===== src/rtl/pe_window_feeder_pkg.sv =====
// rtl/pe_window_feeder_pkg.sv - shared types and constants for the PE window feeder
package pe_window_feeder_pkg;

   typedef enum logic [2:0] {
      IDLE,
      W_SETUP,
      W_PULSE,
      W_HOLD,
      PAD_HEAD,
      STREAM,
      PAD_TAIL,
      DONE
   } state_t;

   localparam int KERNEL_SIZE_DEF = 7;
   localparam int PAD             = (KERNEL_SIZE_DEF - 1) / 2;

   // window bit order: the newest sample lands at bit 0, the oldest at the top
   localparam int NEWEST_BIT = 0;

   function automatic int pad_of(input int k);
      return (k - 1) / 2;
   endfunction

endpackage


===== src/rtl/pe_window_shreg.sv =====
// rtl/pe_window_shreg.sv - sliding-window shift register with saturating fill count
module pe_window_shreg
   import pe_window_feeder_pkg::*;
#(
   parameter int kernel_size = 7,
   parameter int FILL_W      = $clog2(kernel_size + 1)
) (
   input  logic                   clk,
   input  logic                   rst,
   input  logic                   clear,
   input  logic                   shift_en,
   input  logic                   bit_in,
   output logic [kernel_size-1:0] window,
   output logic [FILL_W-1:0]      fill,
   output logic                   full
);

   assign full = (fill == FILL_W'(kernel_size));

   always_ff @(posedge clk or posedge rst) begin
      if (rst) begin
         window <= '0;
         fill   <= '0;
      end else if (clear) begin
         window <= '0;
         fill   <= '0;
      end else if (shift_en) begin
         window <= (NEWEST_BIT == 0) ? {window[kernel_size-2:0], bit_in}
                                     : {bit_in, window[kernel_size-1:1]};
         if (!full)
            fill <= fill + FILL_W'(1);
      end
   end

endmodule


===== src/rtl/pe_window_feeder.sv =====
// rtl/pe_window_feeder.sv - weight loader and padded sliding-window feeder for the binary PE
module pe_window_feeder
   import pe_window_feeder_pkg::*;
#(
   parameter int kernel_size = 7,
   parameter int SEQ_W       = 10
) (
   input  logic                   clk,
   input  logic                   rst,
   input  logic [kernel_size-1:0] weight_in,
   input  logic                   weight_valid,
   output logic                   weight_ready,
   input  logic                   start,
   input  logic [SEQ_W-1:0]       seq_len,
   input  logic                   pad_value,
   input  logic                   act_in,
   input  logic                   act_valid,
   output logic                   act_ready,
   output logic [kernel_size-1:0] weight_data,
   output logic                   new_weight_val,
   output logic [kernel_size-1:0] input_data,
   output logic                   window_valid,
   output logic [SEQ_W-1:0]       win_idx,
   output logic                   busy,
   output logic                   frame_done
);

   localparam int PAD_L  = pad_of(kernel_size);
   localparam int FILL_W = $clog2(kernel_size + 1);

   state_t             state, next_state;
   logic [SEQ_W-1:0]   seq_len_q;
   logic [SEQ_W-1:0]   cnt;
   logic               pad_q;
   logic               shift_en, shift_bit, clear_win, load_w;
   logic [FILL_W-1:0]  fill;
   logic               full;

   always_ff @(posedge clk or posedge rst) begin
      if (rst)
         state <= IDLE;
      else
         state <= next_state;
   end

   always_comb begin
      next_state = state;
      case (state)
         IDLE:     if (weight_valid) next_state = W_SETUP;
                   else if (start)   next_state = PAD_HEAD;
         W_SETUP:  next_state = W_PULSE;
         W_PULSE:  next_state = W_HOLD;
         W_HOLD:   next_state = IDLE;
         PAD_HEAD: if (seq_len_q == '0)                  next_state = DONE;
                   else if (cnt == SEQ_W'(PAD_L - 1))    next_state = STREAM;
         STREAM:   if (act_valid && cnt == seq_len_q - SEQ_W'(1)) next_state = PAD_TAIL;
         PAD_TAIL: if (cnt == SEQ_W'(PAD_L - 1))         next_state = DONE;
         DONE:     next_state = IDLE;
         default:  next_state = IDLE;
      endcase
   end

   always_comb begin
      weight_ready = (state == IDLE) && !rst;
      act_ready    = (state == STREAM);
      load_w       = (state == IDLE) && weight_valid;
      clear_win    = (state == IDLE) && !weight_valid && start;
      shift_en     = ((state == PAD_HEAD) && (seq_len_q != '0)) ||
                     ((state == STREAM) && act_valid) ||
                     (state == PAD_TAIL);
      shift_bit    = (state == STREAM) ? act_in : pad_q;
   end

   pe_window_shreg #(
      .kernel_size (kernel_size),
      .FILL_W      (FILL_W)
   ) u_shreg (
      .clk      (clk),
      .rst      (rst),
      .clear    (clear_win),
      .shift_en (shift_en),
      .bit_in   (shift_bit),
      .window   (input_data),
      .fill     (fill),
      .full     (full)
   );

   // cnt restarts on every state change, so it counts pad shifts or accepted bits per phase
   always_ff @(posedge clk or posedge rst) begin
      if (rst) begin
         cnt            <= '0;
         seq_len_q      <= '0;
         pad_q          <= 1'b0;
         weight_data    <= '0;
         new_weight_val <= 1'b0;
         window_valid   <= 1'b0;
         win_idx        <= '0;
         busy           <= 1'b0;
         frame_done     <= 1'b0;
      end else begin
         if (next_state != state)
            cnt <= '0;
         else if (shift_en)
            cnt <= cnt + SEQ_W'(1);
         if (clear_win) begin
            seq_len_q <= seq_len;
            pad_q     <= pad_value;
         end
         if (load_w)
            weight_data <= weight_in;
         new_weight_val <= (next_state == W_PULSE);
         busy           <= (next_state != IDLE);
         frame_done     <= (next_state == DONE);
         window_valid   <= shift_en && (full || fill == FILL_W'(kernel_size - 1));
         if (clear_win)
            win_idx <= '0;
         else if (window_valid)
            win_idx <= win_idx + SEQ_W'(1);
      end
   end

endmodule


===== config.mk =====
export PLATFORM = asap7
export DESIGN_NAME = pe_window_feeder
export DESIGN_NICKNAME = d
export VERILOG_FILES = /design/src/rtl/pe_window_feeder_pkg.sv /design/src/rtl/pe_window_shreg.sv /design/src/rtl/pe_window_feeder.sv
export SDC_FILE = /design/constraint.sdc
export NUM_CORES = 1
export LEC_CHECK = 0
export ABC_CLOCK_PERIOD_IN_PS = 540
export BUFFER_PORTS_ARGS = -buffer_cell BUFx2_ASAP7_75t_R
export CAP_MARGIN = 20
export CORE_MARGIN = 1.2
export CORE_UTILIZATION = 45
export CORNER = BC
export CTS_BUF_LIST = BUFx4_ASAP7_75t_R BUFx8_ASAP7_75t_R
export CTS_CLUSTER_SIZE = 30
export DETAILED_ROUTE_END_ITERATION = 6
export GPL_ROUTABILITY_DRIVEN = 0
export GPL_TIMING_DRIVEN = 0
export PLACE_DENSITY = 0.78
export SLEW_MARGIN = 20
export SYNTH_ARGS = -nofsm -noshare
export SYNTH_HDL_FRONTEND = slang
export SYNTH_HIERARCHICAL = 1
export SYNTH_MINIMUM_KEEP_SIZE = 0
export SYNTH_SLANG_ARGS = --single-unit
export TNS_END_PERCENT = 1

===== constraint.sdc =====
# times in ps, capacitances in fF
create_clock -name clk -period 540 [get_ports clk]
set_input_delay 54 -clock clk [delete_from_list [all_inputs] [get_ports clk]]
set_output_delay 54 -clock clk [all_outputs]
set_load 3 [all_outputs]

==> results.json, run 1 <==
{
  "placedCellCount": 496,
  "synth_cell_types": 43,
  "syn_area_per_cell_sq_um": 0.143,
  "final_antenna_net_count": 0,
  "worstPathBufferInverterCount": 1,
  "run_status": "complete, no violations",
  "drt-pass1-iter-count": 4,
  "postSynthRegisterBits": 55,
  "cts_post_setup_buffers_inserted": 0,
  "drt-vias-per-instance": 6.24,
  "grt.busiest_layer": "M2",
  "use_m4_pct": 2.06,
  "initial_utilization_pct": 47.0,
  "grt.m3_usage_pct": 13.8,
  "boundaryPins": 54,
  "finish.cell_count_without_fillers": 503,
  "core_sq_um": 97.1,
  "m4_length_um": 71,
  "max_freq_mhz": 4070,
  "critical_path_peak_fanout": 9,
  "period_utilization_pct": 45.5,
  "max-cap-violations": 0,
  "grt_setup_unrepaired": "no",
  "post_route_cells_drive_above_1_share_pct": 39.0,
  "drc": 0,
  "diodes": 0,
  "cts_tree": "done",
  "crit_path_start_kind": "flop",
  "cts.hold.buffers_added": 0,
  "arrival_ps": 279,
  "timing_max_transition_violations_final": 0,
  "final-hold-violation-count": 0,
  "vias_in_the_first_global_route": 3006,
  "grt_first_pass_wirelength_um": 1350,
  "wirelength_um": 824,
  "worstMarginPinSlew_ps": 153,
  "power.total_w": 0.000782,
  "postCtsResizedCells": 0,
  "dr_wl_m3_um": 413,
  "timing.critical_path.required_ps": 573,
  "ctsRootBufferMaster": "BUFx4",
  "worst_path_max_delay_cell": "DFFASRHQNx1",
  "floorplan.rows": 36,
  "synthesis.instances": 319,
  "synthDominantCellAreaShare_pct": 45.7,
  "synth-warning-count": 33,
  "timing.final.crit_period_ps": 246,
  "worst_path_largest_cell_delay_ps": 59,
  "pin_count_of_the_biggest_net_entering_global_routing": 47,
  "final.setup.tns_ps": 0,
  "cts_num_sinks": 55,
  "cts_buffers": 5,
  "place_hpwl_um": 640,
  "m2Wirelength_um": 306,
  "critPathTopFamily": "simple AND/OR/NAND/NOR gates",
  "synth.cell_area_sq_um": 45.7,
  "p_per_area_nw_per_um2": 14300,
  "synth.area.top_cells": "DFFASRHQNx1, OA21x2, NAND2x1",
  "grtUsagem2_pct": 14.1,
  "fp.dieArea_sq_um": 156,
  "worstPathCellList": "AND4x1, BUFx6f, AND5x2, OR4x2, OR4x1, XOR2x2, OA21x2",
  "timing.clock.skew_ps": 3.88,
  "crit_type": "flop to flop",
  "clock_latency_reported_for_the_late_side_of_the_worst_skew_pair_ps": 45,
  "fin_nets": 455,
  "setup_viol": 0,
  "cellLeakagePower_nw": 28.5,
  "synth_common_cells": "DFFASRHQNx1, INVx1, NAND2x1, OA21x2, AO21x1",
  "num_vias": 3139,
  "post-synth-top-area-cell": "DFFASRHQNx1",
  "gr-total-overflow": 0,
  "ir_drop_mv": 5.16,
  "type_of_the_most_critical_hold_path": "primary input to asynchronous set/reset pin",
  "die_width_um": 12.5,
  "stdcell_area_sq_um": 54.5,
  "setup_crit_end_kind": "flop",
  "synth_top_flop_cell": "DFFASRHQNx1",
  "syn_to_final_growth_pct": 19.5,
  "placement.cell_area_sq_um": 53.9,
  "cts_htree_levels": 2,
  "timing.hold.ws_ps": 20.9,
  "buffer_ports.inserted": 52,
  "clockBufferDepth": 2,
  "clock_slew_seen_by_the_registers_of_the_worst_setup_and_hold_paths_ps": 22,
  "drt_iter0_markers": 132,
  "relSlewSlack_pct": 52.3,
  "async_flop_share_pct": 100,
  "track_usage_pct": 6.55,
  "wl_per_cell_um": 1.64,
  "chipHeight_um": 12.5,
  "synth_most_common_cell": "DFFASRHQNx1",
  "seq_area_frac_synth_pct": 45.7
}
-- layout make-up --
class                           count  area [sq um]
Buffer                             15          1.71
Clock buffer                        5         0.510
Clock inverter                      2         0.160
Fill cell                         559          42.6
Inverter                           52          2.36
Multi-Input combinational cell    195          20.7
Sequential cell                    55          20.8
Tap cell                           72          2.10
Tie cell                           55          2.41
Timing Repair Buffer               52          3.79
-- layout by cell type (no fill, tap or decap), types with 5 or more instances in the layout --
cell type	instances
OR2x2	7
TIEHIx1	55
DFFASRHQNx1	55
BUFx4	5
NOR2x1	6
AND3x1	15
XNOR2x2	12
AND2x2	10
NAND2x1	30
OA211x2	14
AO21x1	20
INVx1	49
BUFx2	59
OR3x1	9
OA21x2	30
-- final timing paths --
check                        startpoint           endpoint  slack (ps)  cells past startpoint
min reg2reg                    state[2]           state[2]          47                      1
max reg2reg                seq_len_q[1]             cnt[9]         294                      7
max in group asynchronous           rst       seq_len_q[8]         468                      2
min in group clk             seq_len[5]       seq_len_q[5]          21                      2
min                                 rst  u_shreg/window[6]          21                      2
max                        seq_len_q[1]             cnt[9]         294                      7
-- state kept, by name, summed over array words and instances (netlist names) --
| signal | flops |
|---|---|
| new_weight_val | 1 |
| u_shreg/window | 7 |
| state | 3 |
| busy | 1 |
| pad_q | 1 |
| window_valid | 1 |
| weight_data | 7 |
| frame_done | 1 |
| win_idx | 10 |
| u_shreg/fill | 3 |
| cnt | 10 |
| seq_len_q | 10 |
-- routing by layer --
metal  part of all wire, %  up-vias
M7                       0        -
M3                      50      147
M1                       -     1215
M2                      37     1742
M4                     8.6       33
M5                     3.9        2
M6                       0        0
-- worst reg2reg max path: stages (launching register included) --
cell and delay (ps):
DFFASRHQNx1 59, AND4x1 23, BUFx6f 16, AND5x2 26, OR4x2 38, OR4x1 32, XOR2x2 26, OA21x2 15
-- logic make-up (layout without fill, tap and decap cells) --
group                      count (synthesis)  count (layout)  synth area share, %
xor gates and xnor gates                  17              17                 6.00
adders and majority gates                  1               1                0.287
other                                      2              55                0.192
buffers and inverters                     67             126                 8.88
and+or+nand+nor                          104             104                 22.2
AOI/OAI and AO/OA                         73              73                 16.7
DFF                                       55              55                 45.7
-- metrics by stage --
step	utilization, %	setup WS (ps)
3_5_place_dp	55.5	301
6_report	56.2	294
3_3_place_gp	55.5	246
5_1_grt	56.2	288
4_1_cts	56.2	295
2_1_floorplan	-	298
-- report_power, final --
group | leakage (nW) | total [W] | switching, W | internal (W)
Sequential | 6.35 | 0.000278 | 0.0000532 | 0.000224
Combinational | 21.7 | 0.000432 | 0.000204 | 0.000227
Clock | 0.495 | 0.0000724 | 0.0000477 | 0.0000247
Note: power is estimated with default switching activity, not from simulation.
==> run 2: changes to the inputs <==
- ABC_CLOCK_PERIOD_IN_PS: 540 -> 222
- PLACE_DENSITY: 0.78 -> 0.8
- clock period: 540 -> 222 ps (I/O delays scaled with it)
==> run 2 against run 1 <==
Net effect:
- sequential share of layout area shrank 2.1 points
- worst setup slack lost 290 ps
- cell count grew 7.8%
- first-iteration DRC count shrank 42%
- sequential power grew 140%
- routed wire length grew 7.0%
- maximum frequency grew 11%
- utilization grew 3.3 points
- clock power grew 150%
- count of clock-buffer cells in the layout is the same
==> results.json, run 2 (synthesized netlist as in run 1, its figures left out) <==
{
  "final_antenna_net_count": 0,
  "grt_setup_unrepaired": "yes",
  "timing.final.crit_period_ps": 221,
  "final-hold-violation-count": 0,
  "cts_htree_levels": 2,
  "num_vias": 3396,
  "cellLeakagePower_nw": 30.8,
  "worst_path_largest_cell_delay_ps": 47,
  "boundaryPins": 54,
  "timing.clock.skew_ps": 3.96,
  "fp.dieArea_sq_um": 156,
  "worstPathCellList": "AND4x1, BUFx6f, AND5x2, OR4x2, OR4x1, XOR2x2, OA21x2",
  "clock_power_share_pct": 9.1,
  "cts_buffers": 5,
  "worstMarginPinSlew_ps": 155,
  "rrSetupSlack_ps": 0.6,
  "ctsRootBufferMaster": "BUFx4",
  "cts_num_sinks": 55,
  "drt-vias-per-instance": 6.27,
  "cp-startpoint": "seq_len_q[1]",
  "worstRegToRegCells": 7,
  "diodes": 0,
  "m2Wirelength_um": 307,
  "relSlewSlack_pct": 51.6,
  "timing.critical_path.required_ps": 255,
  "period_utilization_pct": 99.7,
  "drt-pass1-iter-count": 2,
  "setup_viol": 0,
  "grt_first_pass_wirelength_um": 1420,
  "worst_path_max_delay_cell": "DFFASRHQNx1",
  "fin_nets": 494,
  "m4_length_um": 81,
  "gr-total-overflow": 0,
  "drc": 0,
  "core_sq_um": 97.1,
  "track_usage_pct": 6.91,
  "worst_hold_startpoint": "seq_len[5]",
  "buffer_ports.inserted": 52,
  "clockBufferDepth": 2,
  "finish.cell_count_without_fillers": 542,
  "type_of_the_most_critical_hold_path": "primary input to flop",
  "cts_tree": "done",
  "power.total_w": 0.00198,
  "crit_type": "flop to flop",
  "setup_crit_end_kind": "flop",
  "max_freq_mhz": 4520,
  "pin_count_of_the_biggest_net_entering_global_routing": 47,
  "clock_latency_reported_for_the_late_side_of_the_worst_skew_pair_ps": 45,
  "critPathTopFamily": "simple AND/OR/NAND/NOR gates",
  "sequentialPowerShare_pct": 33.3,
  "swShare_pct": 38.8,
  "vias_in_the_first_global_route": 3208,
  "drt_iter0_markers": 76,
  "timing_max_transition_violations_final": 0,
  "place_hpwl_um": 644,
  "initial_utilization_pct": 47.0,
  "rr_startpoint": "seq_len_q[1]",
  "power.net_switching_w": 0.000767,
  "dr_wl_m3_um": 465,
  "clock_slew_seen_by_the_registers_of_the_worst_setup_and_hold_paths_ps": 23,
  "arrival_ps": 254,
  "ir_drop_mv": 12.1,
  "final_core_utilization_pct": 59.5,
  "worst-path-stages": 7,
  "share_comb_of_total_power_pct": 57.6,
  "r2r_end": "cnt[9]",
  "worstSetupEndpoint": "cnt[9]",
  "chipHeight_um": 12.5,
  "wirelength_um": 882,
  "placement.cell_area_sq_um": 53.9,
  "placedCellCount": 496,
  "die_width_um": 12.5,
  "cellInternalPower_w": 0.00121,
  "p_per_area_nw_per_um2": 34200,
  "biggestRegsByFlops": "cnt (10), seq_len_q (10), win_idx (10)",
  "post_route_cells_drive_above_1_share_pct": 44.7,
  "critical_path_peak_fanout": 5,
  "num-fill-cells": 519,
  "max-cap-violations": 0,
  "worstPathBufferInverterCount": 1,
  "final_cell_mix": "BUFx2, DFFASRHQNx1, TIEHIx1",
  "stdcell_area_sq_um": 57.8,
  "final.setup.tns_ps": 0,
  "syn_to_final_growth_pct": 26.5,
  "run_status": "complete, no violations",
  "crit_path_start_kind": "flop",
  "floorplan.rows": 36,
  "final_common_cell": "BUFx2",
  "wl_per_cell_um": 1.63
}
run 2: worst register-to-register path: cells and delay by family, from the launching register on:
kind,cells,stage delay [ps]
buf+inv,1,16
xor+xnor,1,25
simple gates,4,108
flops,1,47
compound gates,1,15
run 2: how the worst min path moves through the flow:
stage	endpoint	slack, ps	cells after the start
2_1_floorplan	u_shreg/fill[0]	20	1
3_3_place_gp	u_shreg/window[6]	38	2
3_5_place_dp	u_shreg/window[6]	38	2
4_1_cts	seq_len_q[0]	0.6	3
5_1_grt	weight_data[1]	0.02	3
6_report	seq_len_q[5]	0.6	3
run 2: power by group through the flow:
| stage | logic (W) | clock network [W] | registers [W] |
|---|---|---|---|
| floorplan | 0.000885 | 0 | 0.000669 |
| global placement | 0.00104 | 0 | 0.000683 |
| detailed placement | 0.00105 | 0 | 0.000686 |
| CTS | 0.00111 | 0.000181 | 0.000658 |
| global route | 0.00119 | 0.000192 | 0.000666 |
| finish | 0.00114 | 0.000180 | 0.000658 |
run 2: through the flow:
stage | worst slack, ps | hold slack (ps)
floorplan | -2.93 | 20.3
global placement | -12.1 | 37.5
detailed placement | -12.8 | 38.3
CTS | -0.632 | 0.627
global route | -4.39 | 0.0187
finish | 0.614 | 0.589
run 2: final cells by class:
| cell class | count | area, sq um | area share, % |
|---|---|---|---|
| buffer | 14 | 1.59 | 2.75 |
| inverter | 52 | 2.38 | 4.12 |
| tie | 55 | 2.41 | 4.17 |
| tap | 72 | 2.10 | 3.64 |
| sequential | 55 | 20.8 | 36.1 |
| timing repair buffer | 92 | 6.93 | 12.0 |
| clock inverter | 2 | 0.160 | 0.278 |
| clock buffer | 5 | 0.510 | 0.884 |
| multi-input combinational | 195 | 20.8 | 36.1 |
run 2: metal layers:
metal  up-vias  part of all wire [%]  global-route usage [%]
M3         196                    53                    15.4
M7           -                     0                       0
M5           0                   3.1                    1.99
M4          34                   9.2                    2.03
M6           0                     0                       0
M2        1873                    35                    14.1
M1        1293                     -                       -
run 2: what timing repair did:
action | CTS | global route
resized for setup | 1 | 3
endpoints found under the hold margin | 26 | 9
endpoints found under the setup margin | 16 | 11
hold buffers | 17 | 8
pin swaps | 2 | 6
setup buffers | 8 | 5
cloned | 0 | 2
==> run 3: changes to the inputs <==
- CORE_UTILIZATION: 45 -> 53
- PLACE_DENSITY: 0.8 -> 0.9
==> run 3 against run 2 <==
Net effect:
- routed wire length is 1.1% higher
- register-to-register slack hardly changed
- power is 1.6% higher
- design area is 0.45% lower
- sequential cell count stayed put
- utilization is 10 points higher
- global-route usage is 0.86 points higher
- first-iteration DRC count is 2.6% lower
- worst hold slack better by 0.44 ps
- critical path depth stayed put
- worst setup slack worse by 0.18 ps
- critical path type unchanged
- largest power group unchanged
==> results.json, run 3 (synthesized netlist as in run 1, its figures left out) <==
{
  "run_status": "complete, no violations",
  "setup_crit_end_kind": "flop",
  "clock_latency_reported_for_the_late_side_of_the_worst_skew_pair_ps": 45,
  "worst_hold_startpoint": "seq_len[4]",
  "r2r_end": "cnt[0]",
  "grt_setup_unrepaired": "yes",
  "cts_htree_levels": 2,
  "worst_path_largest_cell_delay_ps": 48,
  "drt_iter0_markers": 74,
  "worstPathCellList": "AND4x1, BUFx6f, AND3x4, XNOR2x2, OR3x1, OA21x2, OA211x2",
  "crit_path_start_kind": "flop",
  "grt_first_pass_wirelength_um": 1420,
  "setup_ws_ps": 0.434,
  "worstPathBufferInverterCount": 1,
  "wl_per_cell_um": 1.68,
  "max_freq_mhz": 4510,
  "arrival_ps": 262,
  "worstMarginPinSlew_ps": 147,
  "final_antenna_net_count": 0,
  "timing.final.crit_period_ps": 222,
  "buffer_ports.inserted": 52,
  "final_cell_mix": "BUFx2, DFFASRHQNx1, TIEHIx1",
  "timing.critical_path.required_ps": 263,
  "num_vias": 3331,
  "clockBufferDepth": 2,
  "relSlewSlack_pct": 53.9,
  "post-place-ws_ps": -10.6,
  "floorplan.rows": 33,
  "syn_to_final_growth_pct": 25.9,
  "timing.clock.skew_ps": 3.77,
  "chipHeight_um": 11.7,
  "critPathTopFamily": "simple AND/OR/NAND/NOR gates",
  "clock_slew_seen_by_the_registers_of_the_worst_setup_and_hold_paths_ps": 23,
  "max-cap-violations": 0,
  "biggestRegsByFlops": "cnt (10), seq_len_q (10), win_idx (10)",
  "cellLeakagePower_nw": 30.9,
  "ctsRootBufferMaster": "BUFx4",
  "initial_utilization_pct": 55.5,
  "worstRegToRegCells": 7,
  "fp.dieArea_sq_um": 136,
  "die_width_um": 11.7,
  "crit_type": "flop to flop",
  "pin_count_of_the_biggest_net_entering_global_routing": 47,
  "timing_max_transition_violations_final": 0,
  "critical_path_peak_fanout": 5,
  "period_utilization_pct": 99.8,
  "cts_num_sinks": 55,
  "final.setup.tns_ps": 0,
  "worst_path_max_delay_cell": "DFFASRHQNx1",
  "boundaryPins": 54,
  "gr-total-overflow": 0,
  "hold-path-endpoint": "seq_len_q[4]",
  "rr_startpoint": "seq_len_q[1]",
  "ir_drop_mv": 10.0,
  "drt-pass1-iter-count": 4,
  "drc": 0,
  "fin_nets": 489,
  "rrSetupSlack_ps": 0.4,
  "drt-vias-per-instance": 6.26,
  "wirelength_um": 892,
  "cts_tree": "done",
  "final-hold-violation-count": 0,
  "min_path_cells": 3,
  "type_of_the_most_critical_hold_path": "primary input to flop",
  "vias_in_the_first_global_route": 3073,
  "core_sq_um": 82.3,
  "post_route_cells_drive_above_1_share_pct": 44.4,
  "p_per_area_nw_per_um2": 34900,
  "diodes": 0,
  "final_common_cell": "BUFx2",
  "place_hpwl_um": 627,
  "track_usage_pct": 7.77,
  "setup_viol": 0,
  "cts_buffers": 5
}
==> run 3: final cells by class <==
type                    instances  area [sq um]
plain buffers                  14          1.59
clock buffers                   6         0.685
clock inverters                 2         0.190
fillers                       385          24.8
inverters                      52          2.38
multi-input cells             196          21.0
flip-flops and latches         55          20.8
well taps                      66          1.92
tie cells                      55          2.41
repair buffers                 86          6.46
==> run 3: worst register-to-register path: stages (launching register included) <==
cell         delay (ps)
DFFASRHQNx1          48
AND4x1               29
BUFx6f               17
AND3x4               21
XNOR2x2              27
OR3x1                28
OA21x2               24
OA211x2              24
==> run 3: how the worst max path moves through the flow <==
stage / depth (start not counted) / slack, ps / startpoint / to
5_1_grt: 7 / -3 / seq_len_q[1] / cnt[0]
6_report: 7 / 0.4 / seq_len_q[1] / cnt[0]
4_1_cts: 7 / -1 / seq_len_q[6] / cnt[0]
3_3_place_gp: 7 / -12 / seq_len_q[1] / cnt[9]
3_5_place_dp: 7 / -11 / seq_len_q[1] / cnt[9]
2_1_floorplan: 7 / -3 / seq_len_q[1] / cnt[9]
==> run 3: what timing repair did <==
item / in CTS / in global routing
cloned: 0 / 2
hold buffers: 17 / 3
setup buffers: 7 / 6
endpoints found under the setup margin: 16 / 19
pin swaps: 2 / 6
resized for setup: 1 / 5
endpoints found under the hold margin: 26 / 3
==> run 3: stage by stage <==
step | cells | utilization [%] | power (W) | hold WS (ps) | area (sq um)
3_5_place_dp | 490 | 65.3 | 0.00174 | 38.3 | 53.7
4_1_cts | 522 | 68.7 | 0.00197 | 0.0694 | 56.5
5_1_grt | 532 | 69.9 | 0.00208 | 0.416 | 57.5
3_3_place_gp | 490 | 65.2 | 0.00172 | 36.9 | 53.7
6_report | 532 | 69.9 | 0.00201 | 1.03 | 57.5
2_1_floorplan | 372 | - | 0.00155 | 20.3 | 48.0
==> run 3: per-layer routing <==
layer | vias up | global-route usage [%] | wire (um)
M1 | 1286 | - | -
M2 | 1808 | 17.2 | 317
M3 | 200 | 16.5 | 456
M4 | 37 | 2.00 | 86
M5 | 0 | 2.09 | 32
M6 | 0 | 0 | 0
M7 | - | 0 | 0
==> run 3: power breakdown <==
part | internal, W | switching [W]
Combinational | 0.000606 | 0.000537
Sequential | 0.000546 | 0.000115
Clock | 0.0000817 | 0.000123
Total | 0.00123 | 0.000775
